<file path="config.mk">
export PLATFORM = ihp-sg13g2
export DESIGN_NAME = wdt_cfg_sequencer
export DESIGN_NICKNAME = d
export VERILOG_FILES = /design/src/rtl/wdt_cfg_pkg.sv /design/src/rtl/wdt_cmd_fifo.sv /design/src/rtl/wdt_cfg_sequencer.sv
export SDC_FILE = /design/constraint.sdc
export NUM_CORES = 1
export LEC_CHECK = 0
export BUFFER_PORTS_ARGS = -buffer_cell sg13g2_buf_4
export CAP_MARGIN = 10
export CORE_ASPECT_RATIO = 0.6
export CORE_MARGIN = 20
export CORE_UTILIZATION = 34
export CTS_CLUSTER_DIAMETER = 30
export DETAILED_ROUTE_END_ITERATION = 8
export HOLD_SLACK_MARGIN = 0.05
export PLACE_DENSITY = 0.52
export REMOVE_ABC_BUFFERS = 1
export SLEW_MARGIN = 20
export SYNTH_ARGS = -nofsm -noshare
export SYNTH_HDL_FRONTEND = slang
export SYNTH_SLANG_ARGS = --single-unit
</file>
<file path="constraint.sdc">
create_clock -name clk -period 1.5 [get_ports clk]
set_clock_uncertainty 0.05 [all_clocks]
set_input_delay 0.15 -clock clk [delete_from_list [all_inputs] [get_ports clk]]
set_output_delay 0.15 -clock clk [all_outputs]
set_load 0.01 [all_outputs]
</file>
<file path="src/rtl/wdt_cfg_pkg.sv">
// ============================================================================
//  Module      : wdt_cfg_pkg
//  Description : Shared types and constants for the watchdog configuration
//                sequencer (command address map, FSM states, command record).
//  Revision    : 1.0 - initial release
// ============================================================================
`default_nettype none

package wdt_cfg_pkg;

    localparam int WDT_DATA_W = 32;

    // Register address map seen by the CPU-side command port
    typedef enum logic [1:0] {
        WDT_ADDR_EN    = 2'd0,
        WDT_ADDR_LIVE  = 2'd1,
        WDT_ADDR_TOCNT = 2'd2,
        WDT_ADDR_RSVD  = 2'd3
    } wdt_addr_e;

    // Replay FSM states
    typedef enum logic [1:0] {
        IDLE  = 2'd0,
        ISSUE = 2'd1,
        GAP   = 2'd2
    } seq_state_e;

    // One queued register-write command
    typedef struct packed {
        wdt_addr_e               addr;
        logic [WDT_DATA_W-1:0]   wdata;
    } wdt_cmd_t;

endpackage

`default_nettype wire

</file>
<file path="src/rtl/wdt_cmd_fifo.sv">
// ============================================================================
//  Module      : wdt_cmd_fifo
//  Description : Synchronous command FIFO. Head is presented combinationally;
//                a push into a full FIFO is ignored even if a pop happens on
//                the same edge, and an empty FIFO never bypasses push data.
//  Revision    : 1.0 - initial release
// ============================================================================
`default_nettype none

module wdt_cmd_fifo
    import wdt_cfg_pkg::*;
#(
    parameter int DEPTH = 4
) (
    input  logic     clk,
    input  logic     rst,
    input  logic     push,
    input  wdt_cmd_t push_data,
    input  logic     pop,
    output wdt_cmd_t head,
    output logic     full,
    output logic     empty
);

    localparam int PTR_W = $clog2(DEPTH);
    localparam int CNT_W = PTR_W + 1;

    wdt_cmd_t            r_mem [DEPTH];
    logic [PTR_W-1:0]    r_wr_ptr;
    logic [PTR_W-1:0]    r_rd_ptr;
    logic [CNT_W-1:0]    r_count;
    logic                w_push;
    logic                w_pop;

    assign w_push = push && !full;
    assign w_pop  = pop && !empty;
    assign full   = (r_count == CNT_W'(DEPTH));
    assign empty  = (r_count == '0);
    assign head   = r_mem[r_rd_ptr];

    // Pointer and occupancy bookkeeping; pointers wrap naturally (DEPTH is 2^n)
    always_ff @(posedge clk) begin
        if (rst) begin
            r_wr_ptr <= '0;
            r_rd_ptr <= '0;
            r_count  <= '0;
        end else begin
            if (w_push) r_wr_ptr <= r_wr_ptr + PTR_W'(1);
            if (w_pop)  r_rd_ptr <= r_rd_ptr + PTR_W'(1);
            if (w_push && !w_pop)      r_count <= r_count + CNT_W'(1);
            else if (!w_push && w_pop) r_count <= r_count - CNT_W'(1);
        end
    end

    // Storage array; contents need no reset because occupancy gates reads
    always_ff @(posedge clk) begin
        if (w_push) r_mem[r_wr_ptr] <= push_data;
    end

endmodule

`default_nettype wire

</file>
<file path="src/rtl/wdt_cfg_sequencer.sv">
// ============================================================================
//  Module      : wdt_cfg_sequencer
//  Description : Queues CPU register writes, validates them against the
//                watchdog programming rules and replays accepted ones as
//                data + one-cycle RVALID strobes with a minimum spacing.
//                Optional macro WDT_CFG_LOCK_EN: once WDEN=1 is accepted,
//                WDEN=0 and WTOCNT writes are rejected until reset.
//  Revision    : 1.0 - initial release
// ============================================================================
`default_nettype none

module wdt_cfg_sequencer
    import wdt_cfg_pkg::*;
#(
    parameter int DEPTH      = 4,
    parameter int GAP_CYCLES = 1
) (
    input  logic        clk,
    input  logic        rst,
    input  logic        cmd_valid,
    output logic        cmd_ready,
    input  logic [1:0]  cmd_addr,
    input  logic [31:0] cmd_wdata,
    output logic        rsp_valid,
    output logic        rsp_err,
    output logic        WDEN,
    output logic        WDLIVE,
    output logic [31:0] WTOCNT,
    output logic        WDEN_RVALID,
    output logic        WDLIVE_RVALID,
    output logic        WTOCNT_RVALID,
    output logic        en_o,
    output logic [31:0] tocnt_o,
    output logic        busy
);

    // A zero-cycle gap still needs a legal one-bit counter declaration
    localparam int CNT_W = (GAP_CYCLES > 0) ? $clog2(GAP_CYCLES + 1) : 1;
    localparam logic [CNT_W-1:0] c_gap = CNT_W'(GAP_CYCLES);

    seq_state_e          r_state;
    logic [CNT_W-1:0]    r_gap_cnt;
    logic                r_tocnt_written;
    logic                r_en;
    logic [31:0]         r_tocnt;
    logic                r_live;
    logic                r_en_rv;
    logic                r_live_rv;
    logic                r_tocnt_rv;
    logic                r_rsp_valid;
    logic                r_rsp_err;

    wdt_cmd_t            w_push_cmd;
    wdt_cmd_t            w_head;
    logic                w_full;
    logic                w_empty;
    logic                w_pop;
    logic                w_accept;
    logic                w_lock;

    assign w_push_cmd = '{addr: wdt_addr_e'(cmd_addr), wdata: cmd_wdata};
    assign w_pop      = (r_state == IDLE) && !w_empty;

    wdt_cmd_fifo #(
        .DEPTH     (DEPTH)
    ) u_fifo (
        .clk       (clk),
        .rst       (rst),
        .push      (cmd_valid),
        .push_data (w_push_cmd),
        .pop       (w_pop),
        .head      (w_head),
        .full      (w_full),
        .empty     (w_empty)
    );

`ifdef WDT_CFG_LOCK_EN
    logic r_lock;
    assign w_lock = r_lock;

    // Lock latches on the first accepted WDEN=1 and only reset clears it
    always_ff @(posedge clk) begin
        if (rst) begin
            r_lock <= 1'b0;
        end else if (w_pop && w_accept && (w_head.addr == WDT_ADDR_EN) && w_head.wdata[0]) begin
            r_lock <= 1'b1;
        end
    end
`else
    assign w_lock = 1'b0;
`endif

    // Validate the FIFO head against the current programmed state
    always_comb begin
        w_accept = 1'b0;
        case (w_head.addr)
            WDT_ADDR_EN:    w_accept = !(w_head.wdata[0] && !r_tocnt_written)
                                       && !(w_lock && !w_head.wdata[0]);
            WDT_ADDR_LIVE:  w_accept = r_en;
            WDT_ADDR_TOCNT: w_accept = !w_lock;
            default:        w_accept = 1'b0;
        endcase
    end

    // Replay FSM: pop in IDLE, one-cycle strobe/response in ISSUE, then spacing
    always_ff @(posedge clk) begin
        if (rst) begin
            r_state         <= IDLE;
            r_gap_cnt       <= '0;
            r_tocnt_written <= 1'b0;
            r_en            <= 1'b0;
            r_tocnt         <= '0;
            r_live          <= 1'b0;
            r_en_rv         <= 1'b0;
            r_live_rv       <= 1'b0;
            r_tocnt_rv      <= 1'b0;
            r_rsp_valid     <= 1'b0;
            r_rsp_err       <= 1'b0;
        end else begin
            // Strobes, kick data and response are single-cycle pulses
            r_en_rv     <= 1'b0;
            r_live_rv   <= 1'b0;
            r_tocnt_rv  <= 1'b0;
            r_live      <= 1'b0;
            r_rsp_valid <= 1'b0;
            r_rsp_err   <= 1'b0;
            case (r_state)
                IDLE: begin
                    if (!w_empty) begin
                        r_state     <= ISSUE;
                        r_rsp_valid <= 1'b1;
                        r_rsp_err   <= !w_accept;
                        if (w_accept) begin
                            case (w_head.addr)
                                WDT_ADDR_EN: begin
                                    r_en_rv <= 1'b1;
                                    r_en    <= w_head.wdata[0];
                                end
                                WDT_ADDR_LIVE: begin
                                    r_live_rv <= 1'b1;
                                    r_live    <= w_head.wdata[0];
                                end
                                WDT_ADDR_TOCNT: begin
                                    r_tocnt_rv      <= 1'b1;
                                    r_tocnt         <= w_head.wdata;
                                    r_tocnt_written <= 1'b1;
                                end
                                default: ;
                            endcase
                        end
                    end
                end
                ISSUE: begin
                    if (GAP_CYCLES > 0) begin
                        r_state   <= GAP;
                        r_gap_cnt <= c_gap;
                    end else begin
                        r_state <= IDLE;
                    end
                end
                GAP: begin
                    if (r_gap_cnt <= CNT_W'(1)) r_state <= IDLE;
                    else                        r_gap_cnt <= r_gap_cnt - CNT_W'(1);
                end
                default: r_state <= IDLE;
            endcase
        end
    end

    assign cmd_ready     = !w_full;
    assign busy          = !w_empty || (r_state != IDLE);
    assign rsp_valid     = r_rsp_valid;
    assign rsp_err       = r_rsp_err;
    assign WDEN          = r_en;
    assign en_o          = r_en;
    assign WTOCNT        = r_tocnt;
    assign tocnt_o       = r_tocnt;
    assign WDLIVE        = r_live;
    assign WDEN_RVALID   = r_en_rv;
    assign WDLIVE_RVALID = r_live_rv;
    assign WTOCNT_RVALID = r_tocnt_rv;

endmodule

`default_nettype wire
</file>
# == Yosys cells after proc, flatten, opt, wreduce, memory -nomap -nowiden ==
# Memory sizes are Yosys's and may differ from the RTL's. A register that Yosys moved wholly into a read port is not among the register bits.
# Index checks and enable logic that the tools add are counted.
# word_totals
latch_bits,0
inputBits,37
register_bits,49
mem_count,1
ram_bits,136
output_inout_bits,74
mem_bits_ro,0
# mem_list
memory,depth,width,rd,rd_clocked_by_memory_dff,write_ports,line,text
u_fifo.r_mem,4,34,1,1,1,wdt_cmd_fifo.sv:28,wdt_cmd_t r_mem [DEPTH];
# classes
n_reduce_logical,25
div,0
magnitude_cmp,0
shift,0
mux,13
n_mul,0
n_eq_ne,5
bitwise,4
n_addsub,4
# ops
operator,count
$reduce_and 4->1,2
$logic_not 1->1,7
$logic_and 1x1->1,6
$mux 1,6
$mux 2,3
$mux 3,2
$reduce_or 5->1,1
$add 2x1->2 const B,2
$eq 2x1->1 const B,2
$logic_not 2->1,2
$not 1->1,4
$pmux 2 s2,1
$reduce_bool 2->1,2
$reduce_or 4->1,1
$add 3x1->3 const B,1
$eq 3x3->1 const B,1
$logic_not 3->1,1
$pmux 1 s3,1
$reduce_or 3->1,1
$sub 3x1->3 const B,1
$eq 2x2->1 const B,1
$ne 2x2->1 const B,1
$reduce_or 2->1,1
$logic_or 1x1->1,1

# == Longest topological paths before layout ==
# Gate-level depths: netlist of the first run.
# depth
word_depth,7
ltp_mapped,8
ltp_nobuf,5

# == Cells and area by module ==
# Synthesis of the first run repeated with hierarchy kept, for this count alone.
# hier_totals
hier_cells,601
hier_area_um2,15808.8
# modules_own_cells
module,instances,cells_each,area_each_um2
wdt_cmd_fifo,1,391,11878.9
wdt_cfg_sequencer,1,210,3930.0

# == Worst setup path after synthesis of the first run ==
# No wires, ideal clock.
# synth_timing
path_type,flip-flop to flip-flop
from,reg (tool-made name)
to,"reg r_tocnt[16], in the netlist WTOCNT[16]"
t_arrival_ps,1001
path_slack_ps,317
stages_incl_launch_ff,6
setup_ps,132
synth_period_minus_slack_ps,1183
t_required_ps,1318
cell_sequence,dfrbpq_1 buf_8 buf_1 mux4_1 nand2_2 a21oi_2
# synth_rtl
element,line,text
end signal: assignment,wdt_cfg_sequencer.sv:145,r_tocnt <= w_head.wdata;
end: declaration,wdt_cfg_sequencer.sv:45,logic [31:0] r_tocnt;

# == Final worst setup path of the first run ==
# layout_timing
from,reg u_fifo.r_count[1]
to,mem u_fifo.r_mem[1][14] (netlist name)
# layout_between
elab_chain_cells,5
# layout_lines
element,line,text
start: declaration,wdt_cmd_fifo.sv:31,logic [CNT_W-1:0] r_count;
start signal: assignment,wdt_cmd_fifo.sv:50,if (w_push && !w_pop) r_count <= r_count + CNT_W'(1);
start signal: assignment,wdt_cmd_fifo.sv:51,else if (!w_push && w_pop) r_count <= r_count - CNT_W'(1);
$eq 3x3->1,wdt_cmd_fifo.sv:37,assign full = (r_count == CNT_W'(DEPTH));
$logic_not 1->1,wdt_cmd_fifo.sv:35,assign w_push = push && !full;
$logic_and 1x1->1,wdt_cmd_fifo.sv:35,
$mux 1,wdt_cmd_fifo.sv:57,if (w_push) r_mem[r_wr_ptr] <= push_data;
$mux 1 (not written as such),wdt_cmd_fifo.sv:57,
end: declaration,wdt_cmd_fifo.sv:28,
# No other way between the ends.

==> results summary, run 1 <==
The flow ran to the end, but the final reports show violations. The final reports fail on fanout limit. For this run, the leading register cell type out of synthesis is sg13g2_dfrbpq_1.

For the pin with the worst max-slew slack, the measured transition is 0.2785 ns. The CTS H-tree depth came out at 5. The chip width is 314.7 um. The post-layout utilization of the core came out at 46.69%. The cell count after synthesis came out at 590. Signal routing reaches up to Metal4. The post-route clock period utilization came out at 91.08%. Along the worst path, the maximum fanout reaches 7. The worst register-to-register path ends at u_fifo.r_mem[1][14]. The initial core utilization came out at 35.32%.

The worst path buffer plus inverter count is 1. The fraction of power spent switching nets is 19.68%. The highest achievable clock rate came out at 732.0 MHz. The family with the most delay on the worst path is simple AND/OR/NAND/NOR gates. The max-fanout violation count was 1. The largest stage delay on the critical path is 0.25 ns. The number of synthesized register bits is 187. Across all layers, the routed design uses 5136 vias. The cell count of the worst reg-to-reg path is 6. After clock tree synthesis, the clock-pin slew on the worst setup and hold paths is 0.03 ns.

TritonCTS built the clock tree. The number of max-capacitance violations reported is 0. Counting instances, the worst hold path has a depth of 1. The net total in the final layout came out at 993. The post-CTS setup buffer count came out at 0. The net switching component of the power came out at 3396 uW.

The worst hold path begins at r_state[1]. The summed instance area of the synthesized netlist is 15400 um^2. The count of buffers added on input and output ports is 110. Once detail routing completed, the nets flagged for antenna violations numbered 0.

The growth of design area from synthesis to finish is 32.18%. The number of distinct library cells after synthesis came out at 32. IR analysis of the VDD net gives a maximum drop of 21.85 mV.

Measured against its own limit, the worst slew margin works out to 88.89%. The total global routing track utilization came out at 6.023%. For hold timing, the worst endpoint is r_state[1]. The tap cell count is 0. The internal power of the cells totals 13860 uW. The worst setup path is captured at a flip-flop. The post-detailed-placement half-perimeter wirelength is 21730 um. The number of global-route vias before repair is 5868. The analysis attributes to cell leakage a power of 1.618 uW. The most repeated cell in the gate-level netlist after synthesis is sg13g2_dfrbpq_1. The power per unit of standard cell area came out at 847.8 nW/um^2. The cell total after placement came out at 869. The worst hold slack after final layout came out at 0.2106 ns.

The total congestion overflow is 0. The share of final-layout standard cells stronger than drive strength 1 is 28.26%. The detailed-route DRC error count is 0. The cell with the largest stage delay on the worst path is sg13g2_dfrbpq_1. The buffer type at the clock tree root is sg13g2_buf_8. The final hold violation count is 0. The signal on the critical path passes through nor2_2 > a21oi_2 > nand2_1 > or2_1 > buf_2 > mux2_1. The number of buffers between clock root and the deepest sink came out at 3.

The number of detailed-route iterations in the first pass is 4. The setup slack of the worst register-to-register path came out at 0.13 ns. 0 antenna diodes ended up in the layout.

The path category of the worst min-delay check is flip-flop to flip-flop. The proportion of power drawn by the clock network is 27.5%. The number of standard cells in the final layout excluding fillers is 959. The number of slew-limit violations in the final report was 0.

The insertion delay of the later-clocked pin in the worst-skew pair is 0.37 ns. The number of placement rows came out at 42. The overall die area came out at 64470 um^2.

The post-route minimum period is 1.366 ns. For this run, the number of Yosys warnings is 1. During I/O placement, the number of pins put on the boundary was 111.

STA classifies the critical path startpoint as a flip-flop. The top-area cell type share of the netlist area came out at 59.50%. The congestion estimate from routability-driven global placement came to 0.4929. The register area share after synthesis came out at 59.50%.

Setup violations remaining at the end of the flow were counted as 0. The number of antenna violations at the first check in global routing came to 0. The number of clock buffers inserted by TritonCTS is 49.

The total detailed-routing wirelength is 28800 um. The detailed router finished its first iteration with 174 violations. The portion of total power attributed to sequential cells is 53.8%.

The data arrival at the endpoint of the critical path came out at 1.57 ns. The total power is 17250 uW. The first global-routing pass estimated 44500 um of wire. The critical path is of the flip-flop to flip-flop type.

The average via count per standard cell came out at 5.356. The origin of the critical flop-to-flop path is u_fifo.r_count[1]. The cell area after layout came out at 20350 um^2. The post-place instance area came out at 18210 um^2. The fraction of power consumed by combinational cells came out at 18.7%. The detailed-routed wire length on Metal3 is 13240 um. sg13g2_dfrbpq_1 takes more of the synthesized area than any other cell. The average cell area after synthesis is 26.10 um^2. The detailed-routed wire length on Metal4 came out at 159 um. Setup repair after global routing left no endpoint under its margin. After synthesis, the cell types taking the most area are sg13g2_dfrbpq_1 59%, sg13g2_mux2_1 16%, sg13g2_mux4_1 8.4%. The largest net degree at the start of global routing came out at 17. The Metal2 wire length is 15410 um.

The tree built by TritonCTS fans out to 187 sinks. The post-detailed-route wirelength per cell came out at 30.04 um. Ranked by instance count, the synthesized netlist is headed by 187 x sg13g2_dfrbpq_1, 137 x sg13g2_mux2_1, 43 x sg13g2_buf_1. The worst path required time came out at 1.70 ns.

Measured along the y axis, the die boundary spans 204.8 um. The placeable core region came out at 43590 um^2.
worst max-delay path by stage:
stage	start	end	slack, ns	cells after the start
5_1_grt	u_fifo.r_count[0]	WTOCNT[27]	0.01	8
4_1_cts	flip-flop	WTOCNT[7]	0.003	5
2_1_floorplan	flip-flop	WTOCNT[5]	-1.14	5
6_report	u_fifo.r_count[1]	u_fifo.r_mem[1][14]	0.13	6
3_3_place_gp	flip-flop	WTOCNT[7]	0.02	5
3_5_place_dp	flip-flop	WTOCNT[7]	-0.03	5
registers in the layout (all words and copies together), names as in the netlist, 2 cells and up, named ones only:
name / count
u_fifo.r_count: 3
u_fifo.r_wr_ptr: 2
u_fifo.r_mem: 136
WTOCNT: 32
u_fifo.r_rd_ptr: 2
r_state: 2
layout make-up:
| class | count | area [um^2] |
|---|---|---|
| clock inverters | 5 | 27.22 |
| multi-input cells | 323 | 5365 |
| clock buffers | 49 | 1504 |
| repair buffers | 201 | 2899 |
| inverters | 7 | 38.10 |
| fillers | 2434 | 23240 |
| flip-flops and latches | 187 | 9161 |
| tie cells | 187 | 1357 |
layout by cell type, fill, tap and decap left out, types with 2 or more instances in the layout:
cell	instances
sg13g2_dfrbpq_1	187
sg13g2_tiehi	187
sg13g2_mux2_1	137
sg13g2_buf_4	126
sg13g2_buf_8	43
sg13g2_nand2_1	40
sg13g2_dlygate4sd3_1	36
sg13g2_mux4_1	34
sg13g2_a21oi_2	31
sg13g2_nand2_2	30
sg13g2_buf_2	20
sg13g2_buf_16	16
sg13g2_inv_1	12
sg13g2_nor2_1	9
sg13g2_buf_1	9
sg13g2_nor3_1	6
sg13g2_a21oi_1	5
sg13g2_nand3_1	4
sg13g2_xnor2_1	4
sg13g2_or2_1	3
sg13g2_nor2b_1	3
sg13g2_and2_1	3
sg13g2_nor3_2	2
sg13g2_nor2_2	2
cells by family after synthesis:
kind of cell	count (synthesis)	share of synthesized area, %
mux	171	24.56
buf+inv	79	5.656
compound gates	39	3.429
xor+xnor	5	0.4714
simple gates	108	6.340
flops	187	59.50
other cells	1	0.04714
power groups by stage:
stage	clock (uW)	sequential (uW)	combinational, uW
detailed placement	0	9350	3190
floorplan	0	9320	2050
global placement	0	9300	3150
finish	4750	9280	3230
global route	5040	9410	3500
CTS	4820	9300	3270
layer usage:
layer / up-vias / global-route usage (%)
Metal5: - / 0
Metal4: 0 / 0
Metal3: 16 / 10.27
Metal2: 2346 / 14.20
Metal1: 2774 / -
metrics by stage:
| stage | setup TNS [ns] | worst slack (ns) |
|---|---|---|
| after floorplan | -114.55 | -1.136 |
| after global placement | 0 | 0.02395 |
| after detailed placement | -0.1231 | -0.03458 |
| after CTS | 0 | 0.003234 |
| after global routing | 0 | 0.009655 |
| final | 0 | 0.1338 |
repair_timing:
item / 4_1_cts / 5_1_grt
resized for setup: 0 / 6
endpoints found under the setup margin: 0 / 30
hold endpoints to repair: 144 / 0
hold buffers: 36 / 0
(Power assumes the default switching activity.)
==> run 2: changes to the inputs <==
Settings changed: ABC_AREA from default to 1, CTS_CLUSTER_SIZE from default to 5.
==> run 2 against run 1 <==
The flow still finishes with violations (fanout limit). Critical endpoint is now u_fifo.r_mem[3][15]. Final area is 8.1% higher. Synthesized cell count is 72% higher. Clock-buffer cell count stayed put.
==> results summary, run 2 <==
The number of slew-limit violations in the final report is 0. The initial detailed-routing violation count is 216. The number of I/O pins is 111. In this run the mean area of a mapped cell was 16.42 um^2.

The worst setup path is launched from a flip-flop. Among all cell types in the netlist, the one instantiated most often is sg13g2_o21ai_1. The final critical-path setup slack came out at 0.1672 ns. The largest fanout on the critical path came out at 7. For this run the aggregate overflow at the end of global routing stands at 0. Clock tree synthesis found a total of 187 sinks. The setup TNS after final layout is 0 ns.

The endpoint kind of the worst setup timing path is a flip-flop. The portion of total power attributed to sequential cells came out at 47.2%. The net switching component of the power is 5381 uW. The chip width came out at 325.9 um.

The initial core utilization is 35.11%. The number of antenna violations at the first check in global routing came out at 0. The number of inserted filler cells in the final layout is 2812. The first detailed-routing pass took 4 iterations.

The max-fanout violation count came out at 1. The library cell used most frequently in the layout, excluding fill and tap cells, is sg13g2_o21ai_1. The largest net degree at the start of global routing is 17. Of the total power, combinational logic draws 23.0%.

The biggest area contributor in the post-synthesis netlist is sg13g2_dfrbpq_1. In the final design database the tool counted 1439 nets. The worst setup path is of the flip-flop to flip-flop kind. The synthesized design devotes to its leading area cell type 54.93% of total area.

The number of global-route vias before repair was 7439. The run finished, with violations left. Setup repair after global routing left no endpoint under its margin. The total global routing track utilization came out at 5.897%. The average via count per standard cell is 4.952. The tap cell count came out at 0.

CTS placed an instance of sg13g2_buf_16 at the clock tree root. The insertion delay of the later-clocked pin in the worst-skew pair came out at 0.29 ns. The relative slew slack is 88.47%. The final hold violation count is 0. The post-route minimum period came out at 1.333 ns. The dominant register cell in the synthesized netlist is sg13g2_dfrbpq_1. The post-route clock period utilization came out at 88.85%.

The family with the most delay on the worst path is simple AND/OR/NAND/NOR gates. Timing would allow up to 750.3 MHz. The quantity of I/O buffers inserted on ports is 110. The cell total after placement came out at 1323.

After detailed routing, the Metal3 layer carries 14280 um of wire. For this design the ratio of total power to cell area is 1004 nW/um^2. The number of clock buffers inserted by TritonCTS is 49. The number of synthesis warnings is 1. The worst setup slack before clock tree synthesis came out at 0.08652 ns.

Cells with a size suffix above 1 make up 20.07% of the layout. The finished layout holds 1405 standard cells, fillers aside. The clock slew seen by the registers of the worst setup and hold paths came out at 0.02 ns. After synthesis, the most frequently instantiated cells are 199 x sg13g2_o21ai_1, 187 x sg13g2_dfrbpq_1, 177 x sg13g2_nand2_1. In this run, distinct cell masters in the synthesized netlist total 26. The first global-routing pass estimated 47850 um of wire. In the layout the commonest cells are 199 x sg13g2_o21ai_1, 187 x sg13g2_tiehi, 185 x sg13g2_dfrbpq_1, 177 x sg13g2_nand2_1, 119 x sg13g2_inv_1. The internal power of the cells totals 16700 uW. The largest stage delay on the critical path is 0.20 ns. The number of max-capacitance violations reported is 0.

The residual antenna-violating net count after detailed routing came out at 0. The post-detailed-route wirelength per cell came out at 21.49 um. The static leakage power came out at 1.749 uW. The count of final setup violators is 0. After detailed routing, the number of remaining DRC violations is 0. The worst hold slack after final layout came out at 0.06766 ns. The worst path buffer plus inverter count is 2. TritonCTS built the clock tree. The number of synthesized register bits came out at 187. Row generation in the floorplan step produced 44 rows. The weighted congestion reported at the end of routability-driven placement came out at 0.5002. The routed layout has 6958 vias.

The overall die area is 68950 um^2. The slowest stage of the critical path is the sg13g2_dfrbpq_1 cell. The register area share after synthesis came out at 54.93%. The proportion of power drawn by the clock network came out at 29.8%.

The data arrival at the endpoint of the critical path came out at 1.44 ns. The wire-length estimate of the detail-placed layout is 23160 um. The checks that failed: fanout limit. After synthesis, the cell types taking the most area are sg13g2_dfrbpq_1 55%, sg13g2_o21ai_1 11%, sg13g2_nand2_1 7.7%. The slew of the pin with the lowest slew margin is 0.2890 ns.

The final layout contains routed wiring with a total length of 30200 um. The growth of design area from synthesis to finish is 31.85%. From bottom edge to top edge, the die measures 211.6 um. The worst path required time is 1.61 ns.

The number of antenna repair diodes came out at 0. The Metal2 wire length is 15740 um. The region available for standard cell placement spans 47500 um^2. The register with the most flip-flops in the final layout is u_fifo.r_mem. In this run the cell area of the synthesized design comes to 16680 um^2.

Traced cell by cell, the critical path runs through nor2_2 > nand2_2 > nand2_2 > nor2_2 > nand2_1 > buf_1 > buf_1 > nand2_1 > o21ai_1. The register with the most flip-flops in the layout has 136 of them. The fraction of power spent switching nets is 24.36%.

The peak ir drop on the vdd network came out at 17.89 mV. The tightest min-delay check is of the input port to flip-flop type. The CTS H-tree depth is 5.

The post-CTS setup buffer count came out at 0. The longest clock path from root to sink contains 3 buffers. The cell count after synthesis came out at 1016.

Summed over all nets, wire length on Metal4 after detailed routing comes to 174 um.
==> run 2: kinds of logic after synthesis <==
kind of cell / count (synthesis) / synth area share [%]
buffers and inverters: 216 / 11.56
AOI/OAI and AO/OA: 268 / 14.61
and+or+nand+nor: 343 / 18.77
DFF: 187 / 54.93
other: 1 / 0.04352
xor gates and xnor gates: 1 / 0.08703
==> run 2: stage by stage <==
step	cell area, um^2	utilization (%)	total power, uW
6_report	21990	46.29	22090
5_1_grt	21990	46.29	23260
4_1_cts	21990	46.29	22290
3_5_place_dp	19280	40.59	15580
3_3_place_gp	19280	40.59	15510
2_1_floorplan	16760	-	13300
==> run 2: timing repair <==
action,CTS,global route
endpoints found under the hold margin,84,0
endpoints found under the setup margin,0,24
hold buffers,28,0
gates resized for setup,0,2
==> run 2: path summary, 6_finish.rpt <==
check             slack, ns  cells after the start             endpoint               from
setup reg to reg       0.17                      9  u_fifo.r_mem[3][15]  u_fifo.r_count[0]
setup / recovery       0.17                      9  u_fifo.r_mem[3][15]  u_fifo.r_count[0]
hold / removal         0.07                      3  u_fifo.r_mem[1][15]      cmd_wdata[15]
hold reg to reg        0.21                      1           r_state[1]         r_state[1]
==> run 2: routing by layer <==
metal   track usage [%]  part of all wire (%)  vias to the layer above
Metal1                -                     -                     3965
Metal2            13.51                    52                     2956
Metal3            10.38                    47                       37
Metal4                0                  0.58                        0
Metal5                0                     0                        -
==> run 2: layout make-up <==
type	instances	area [um^2]	share of cell area, %
sequential	187	9165	41.67
multi-input combinational	612	5581	25.38
timing repair buffer	248	2981	13.56
clock buffer	49	2223	10.11
tie	187	1357	6.172
inverter	117	656.8	2.987
clock inverter	5	27.22	0.1238
==> run 2: tightest hold or removal path: cells and delay by family <==
| family | cells | cell delay, ns |
|---|---|---|
| buffers and inverters | 2 | 0.15 |
| AO/OA/AOI/OAI | 1 | 0.08 |
==> run 2: power groups by stage <==
stage | registers, uW | logic (uW) | clock network (uW)
after detailed placement | 10500 | 5080 | 0
after CTS | 10500 | 5150 | 6680
after global routing | 10600 | 5740 | 6900
after global placement | 10500 | 5030 | 0
after floorplan | 10400 | 2880 | 0
final | 10400 | 5070 | 6590
==> run 3: changes to the inputs <==
Settings changed: SYNTH_HIERARCHICAL from default to 1.
==> run 3 against run 2 <==
The flow still finishes with violations (fanout limit). Synthesized cell count decreased by 3.1%. Clock-buffer cell count did not move. Power shrank 2.1%. Final cell count shrank 3.1%. Core utilization is 0.52 points higher.
==> results summary, run 3 <==
The number of antenna violations at the first check in global routing came out at 0. More flip-flops sit in one register than any other, and that register is u_fifo/r_mem. The number of synthesis warnings is 4.

The final layout contains routed wiring with a total length of 29860 um. The family with the most delay on the worst path is buffers and inverters. The endpoint kind of the worst setup timing path is a flip-flop.

The most common cell in the synthesized netlist is sg13g2_nand2_1. The tightest min-delay check is of the input port to flip-flop type. The relative slew slack is 90.11%. For this run, the leading register cell type out of synthesis is sg13g2_dfrbpq_1. The largest individual stage delay along the critical path comes from the cell sg13g2_dfrbpq_1. After floorplanning, the core was divided into 43 placement rows. The largest fanout on the critical path came out at 8. Setup violations remaining at the end of the flow were counted as 0.

The TritonCTS clock tree is done. Of the cells placed in the final design, the portion with a size suffix greater than 1 is 16.39%. The total congestion overflow is 0. The initial core utilization is 35.31%. The number of global-route vias before repair came out at 7328. The pre-antenna-repair detailed-routing pass consisted of 4 iterations. The number of distinct library cells after synthesis came out at 25. The insertion delay of the later-clocked pin in the worst-skew pair came out at 0.29 ns. The tree is rooted in a sg13g2_buf_16. The post-place instance area is 18650 um^2.

The initial detailed-routing violation count is 141. The top-area cell type share of the netlist area came out at 56.95%. The post-detailed-route wirelength per cell came out at 21.94 um. The critical path goes through buf_1 > buf_1 > buf_1 > buf_2 > a21oi_1 > a22oi_1 > nand2b_1 > nand2_1 > nor2_1. The number of synthesized register bits came out at 187.

The average via count per standard cell came out at 5.123. The post-detailed-placement half-perimeter wirelength came out at 23190 um. Measured along the x axis, the die boundary spans 320.8 um. The quantity of I/O buffers inserted on ports came out at 110.

The placeable core region is 45560 um^2. The wire length of the first global-routing pass came out at 47040 um. The sink count of the clock tree came out at 187.

After routing the design area is 21330 um^2. The residual antenna-violating net count after detailed routing is 0. The post-route minimum period is 1.396 ns. The number of clock buffers inserted by TritonCTS is 49. The post-CTS setup buffer count came out at 0. The summed instance area of the synthesized netlist came out at 16090 um^2. The combined flip-flop and latch cell area came out at 9163 um^2.

The detailed-route DRC error count is 0. Timing analysis after detailed placement gives a worst setup slack of 0.03321 ns. After filler insertion, the fill cell instance count of the layout stands at 2691. The run finished, with violations left.

The data arrival at the endpoint of the critical path came out at 1.52 ns. The total global routing track utilization came out at 5.982%. After technology mapping, the gate count stands at 984. STA classifies the critical path startpoint as a flip-flop.

The tap cell count is 0. Setup repair after global routing could not meet its margin everywhere. The final hold violation count came out at 0. For this block, the via count after detailed routing is 6973. In the final layout, the multi-input gates occupy 5374 um^2. The worst path required time is 1.62 ns. Leaving out fill and tap cells, the most frequent cell in the layout is sg13g2_nand2_1. The number of I/O pins came out at 111.

sg13g2_dfrbpq_1 takes more of the synthesized area than any other cell. The final critical path takes up 93.06% of the cycle. The largest net degree at the start of global routing came out at 17. By instance count, the cell type seen most on the critical path is sg13g2_buf_1. The register area share after synthesis is 56.95%. The type of the setup path with the least slack is flip-flop to flip-flop.

The number of cells on the critical path came out at 9. The power per unit of standard cell area came out at 1014 nW/um^2. The die is 208.5 um tall. The overall die area came out at 66880 um^2.

The average cell area after synthesis is 16.35 um^2. Derived from the worst setup path, the maximum achievable clock frequency is 716.4 MHz. The final critical-path setup slack came out at 0.1041 ns. The setup slack of the worst register-to-register path is 0.10 ns. The growth of design area from synthesis to finish came out at 32.61%. The number of slew-limit violations in the final report came out at 0. The total power is 21630 uW. The register with the most flip-flops in the layout has 136 of them. The max-fanout violation count came out at 1. The cell count of the worst reg-to-reg path came out at 9.

In the post-synthesis netlist, the biggest area contributors are sg13g2_dfrbpq_1 57%, sg13g2_nand2_1 12%, sg13g2_o21ai_1 7.7%. The largest stage delay on the critical path is 0.23 ns. The peak ir drop on the vdd network is 26.96 mV. The number of max-capacitance violations reported came out at 0. The weighted congestion reported at the end of routability-driven placement is 0.5026.

The top cell types in the final layout, fill and taps aside, are 257 x sg13g2_nand2_1, 187 x sg13g2_tiehi, 186 x sg13g2_dfrbpq_1, 137 x sg13g2_o21ai_1, 122 x sg13g2_buf_4. Along the worst hold path, the cell count comes to 3. By count the netlist is led by 257 x sg13g2_nand2_1, 187 x sg13g2_dfrbpq_1, 137 x sg13g2_o21ai_1. The worst path buffer plus inverter count came out at 4.

No sink is reached through more buffers than the 3 on the longest clock path. The checks that failed: fanout limit. The H-tree was split into 5 levels. The static leakage power came out at 1.665 uW. The slew of the pin with the lowest slew margin came out at 0.2481 ns. The clock slew seen by the registers of the worst setup and hold paths is 0.02 ns.

The net total in the final layout came out at 1395. The number of antenna repair diodes is 0.
-- run 3: changes by cell type after synthesis, moves of 5 or more --
cell	change
sg13g2_nand2_1	+80
sg13g2_o21ai_1	-62
sg13g2_inv_1	-57
sg13g2_nor2_1	+44
sg13g2_a22oi_1	+34
sg13g2_nor3_2	-31
sg13g2_nor2_2	-17
sg13g2_nand2_2	-16
sg13g2_nand3_1	-6
sg13g2_buf_2	-5
sg13g2_nor2b_1	-5
-- run 3: repair_timing --
action | 4_1_cts | 5_1_grt
endpoints found under the setup margin | 0 | 38
endpoints found under the hold margin | 74 | 0
hold buffers | 24 | 0
gates resized for setup | 0 | 13
-- run 3: per-layer routing --
layer	global-route usage (%)	share of wire (%)	up-vias	routed length, um
Metal4	0	0.69	0	205
Metal1	-	-	3875	-
Metal2	13.41	51	3053	15120
Metal3	10.79	49	45	14530
Metal5	0	0	-	0
-- run 3: report_power, final --
part	total, uW	switching (uW)	internal [uW]
combinational	4590	2320	2270
sequential	10500	808	9660
clock	6580	1840	4740
total	21600	4960	16700
-- run 3: cell type report --
type	instances	share of cell area (%)
inverter	58	1.497
timing repair buffer	236	13.45
sequential	187	42.95
clock inverter	5	0.1276
tie	187	6.362
clock buffer	49	10.42
multi-input combinational	639	25.19
-- run 3: kinds of logic (layout without fill, tap and decap cells) --
logic type	Yosys count	in the layout	synth area share, %
simple gates	395	395	19.20
buf+inv	156	348	9.588
xor+xnor	1	1	0.09024
flops	187	187	56.95
compound gates	243	243	14.08
other cells	2	187	0.09024
-- run 3: through the flow --
stage | hold WS [ns] | instances | util, % | TNS, ns
2_1_floorplan | 0.1527 | 1071 | - | -104.97
3_3_place_gp | 0.2118 | 1283 | 40.93 | 0
3_5_place_dp | 0.2147 | 1283 | 40.93 | 0
4_1_cts | 0.05063 | 1361 | 46.73 | 0
5_1_grt | 0.05921 | 1361 | 46.82 | -0.1575
6_report | 0.06896 | 1361 | 46.82 | 0
-- run 3: worst reg2reg max path: cells and delay by family (launching register included) --
kind | cells | stage delay, ns
buffers and inverters | 4 | 0.62
AND/OR/NAND/NOR | 3 | 0.20
AO/OA/AOI/OAI | 2 | 0.18
flip-flops | 1 | 0.23
-- run 3: path summary, 6_finish.rpt --
| kind | start | to |
|---|---|---|
| worst max-delay path | flip-flop | WTOCNT[5] |
| worst min-delay path | cmd_wdata[20] | u_fifo/r_mem[3][20] |
| worst max register to register | flip-flop | WTOCNT[5] |
| worst min register to register | r_state[1] | r_state[1] |
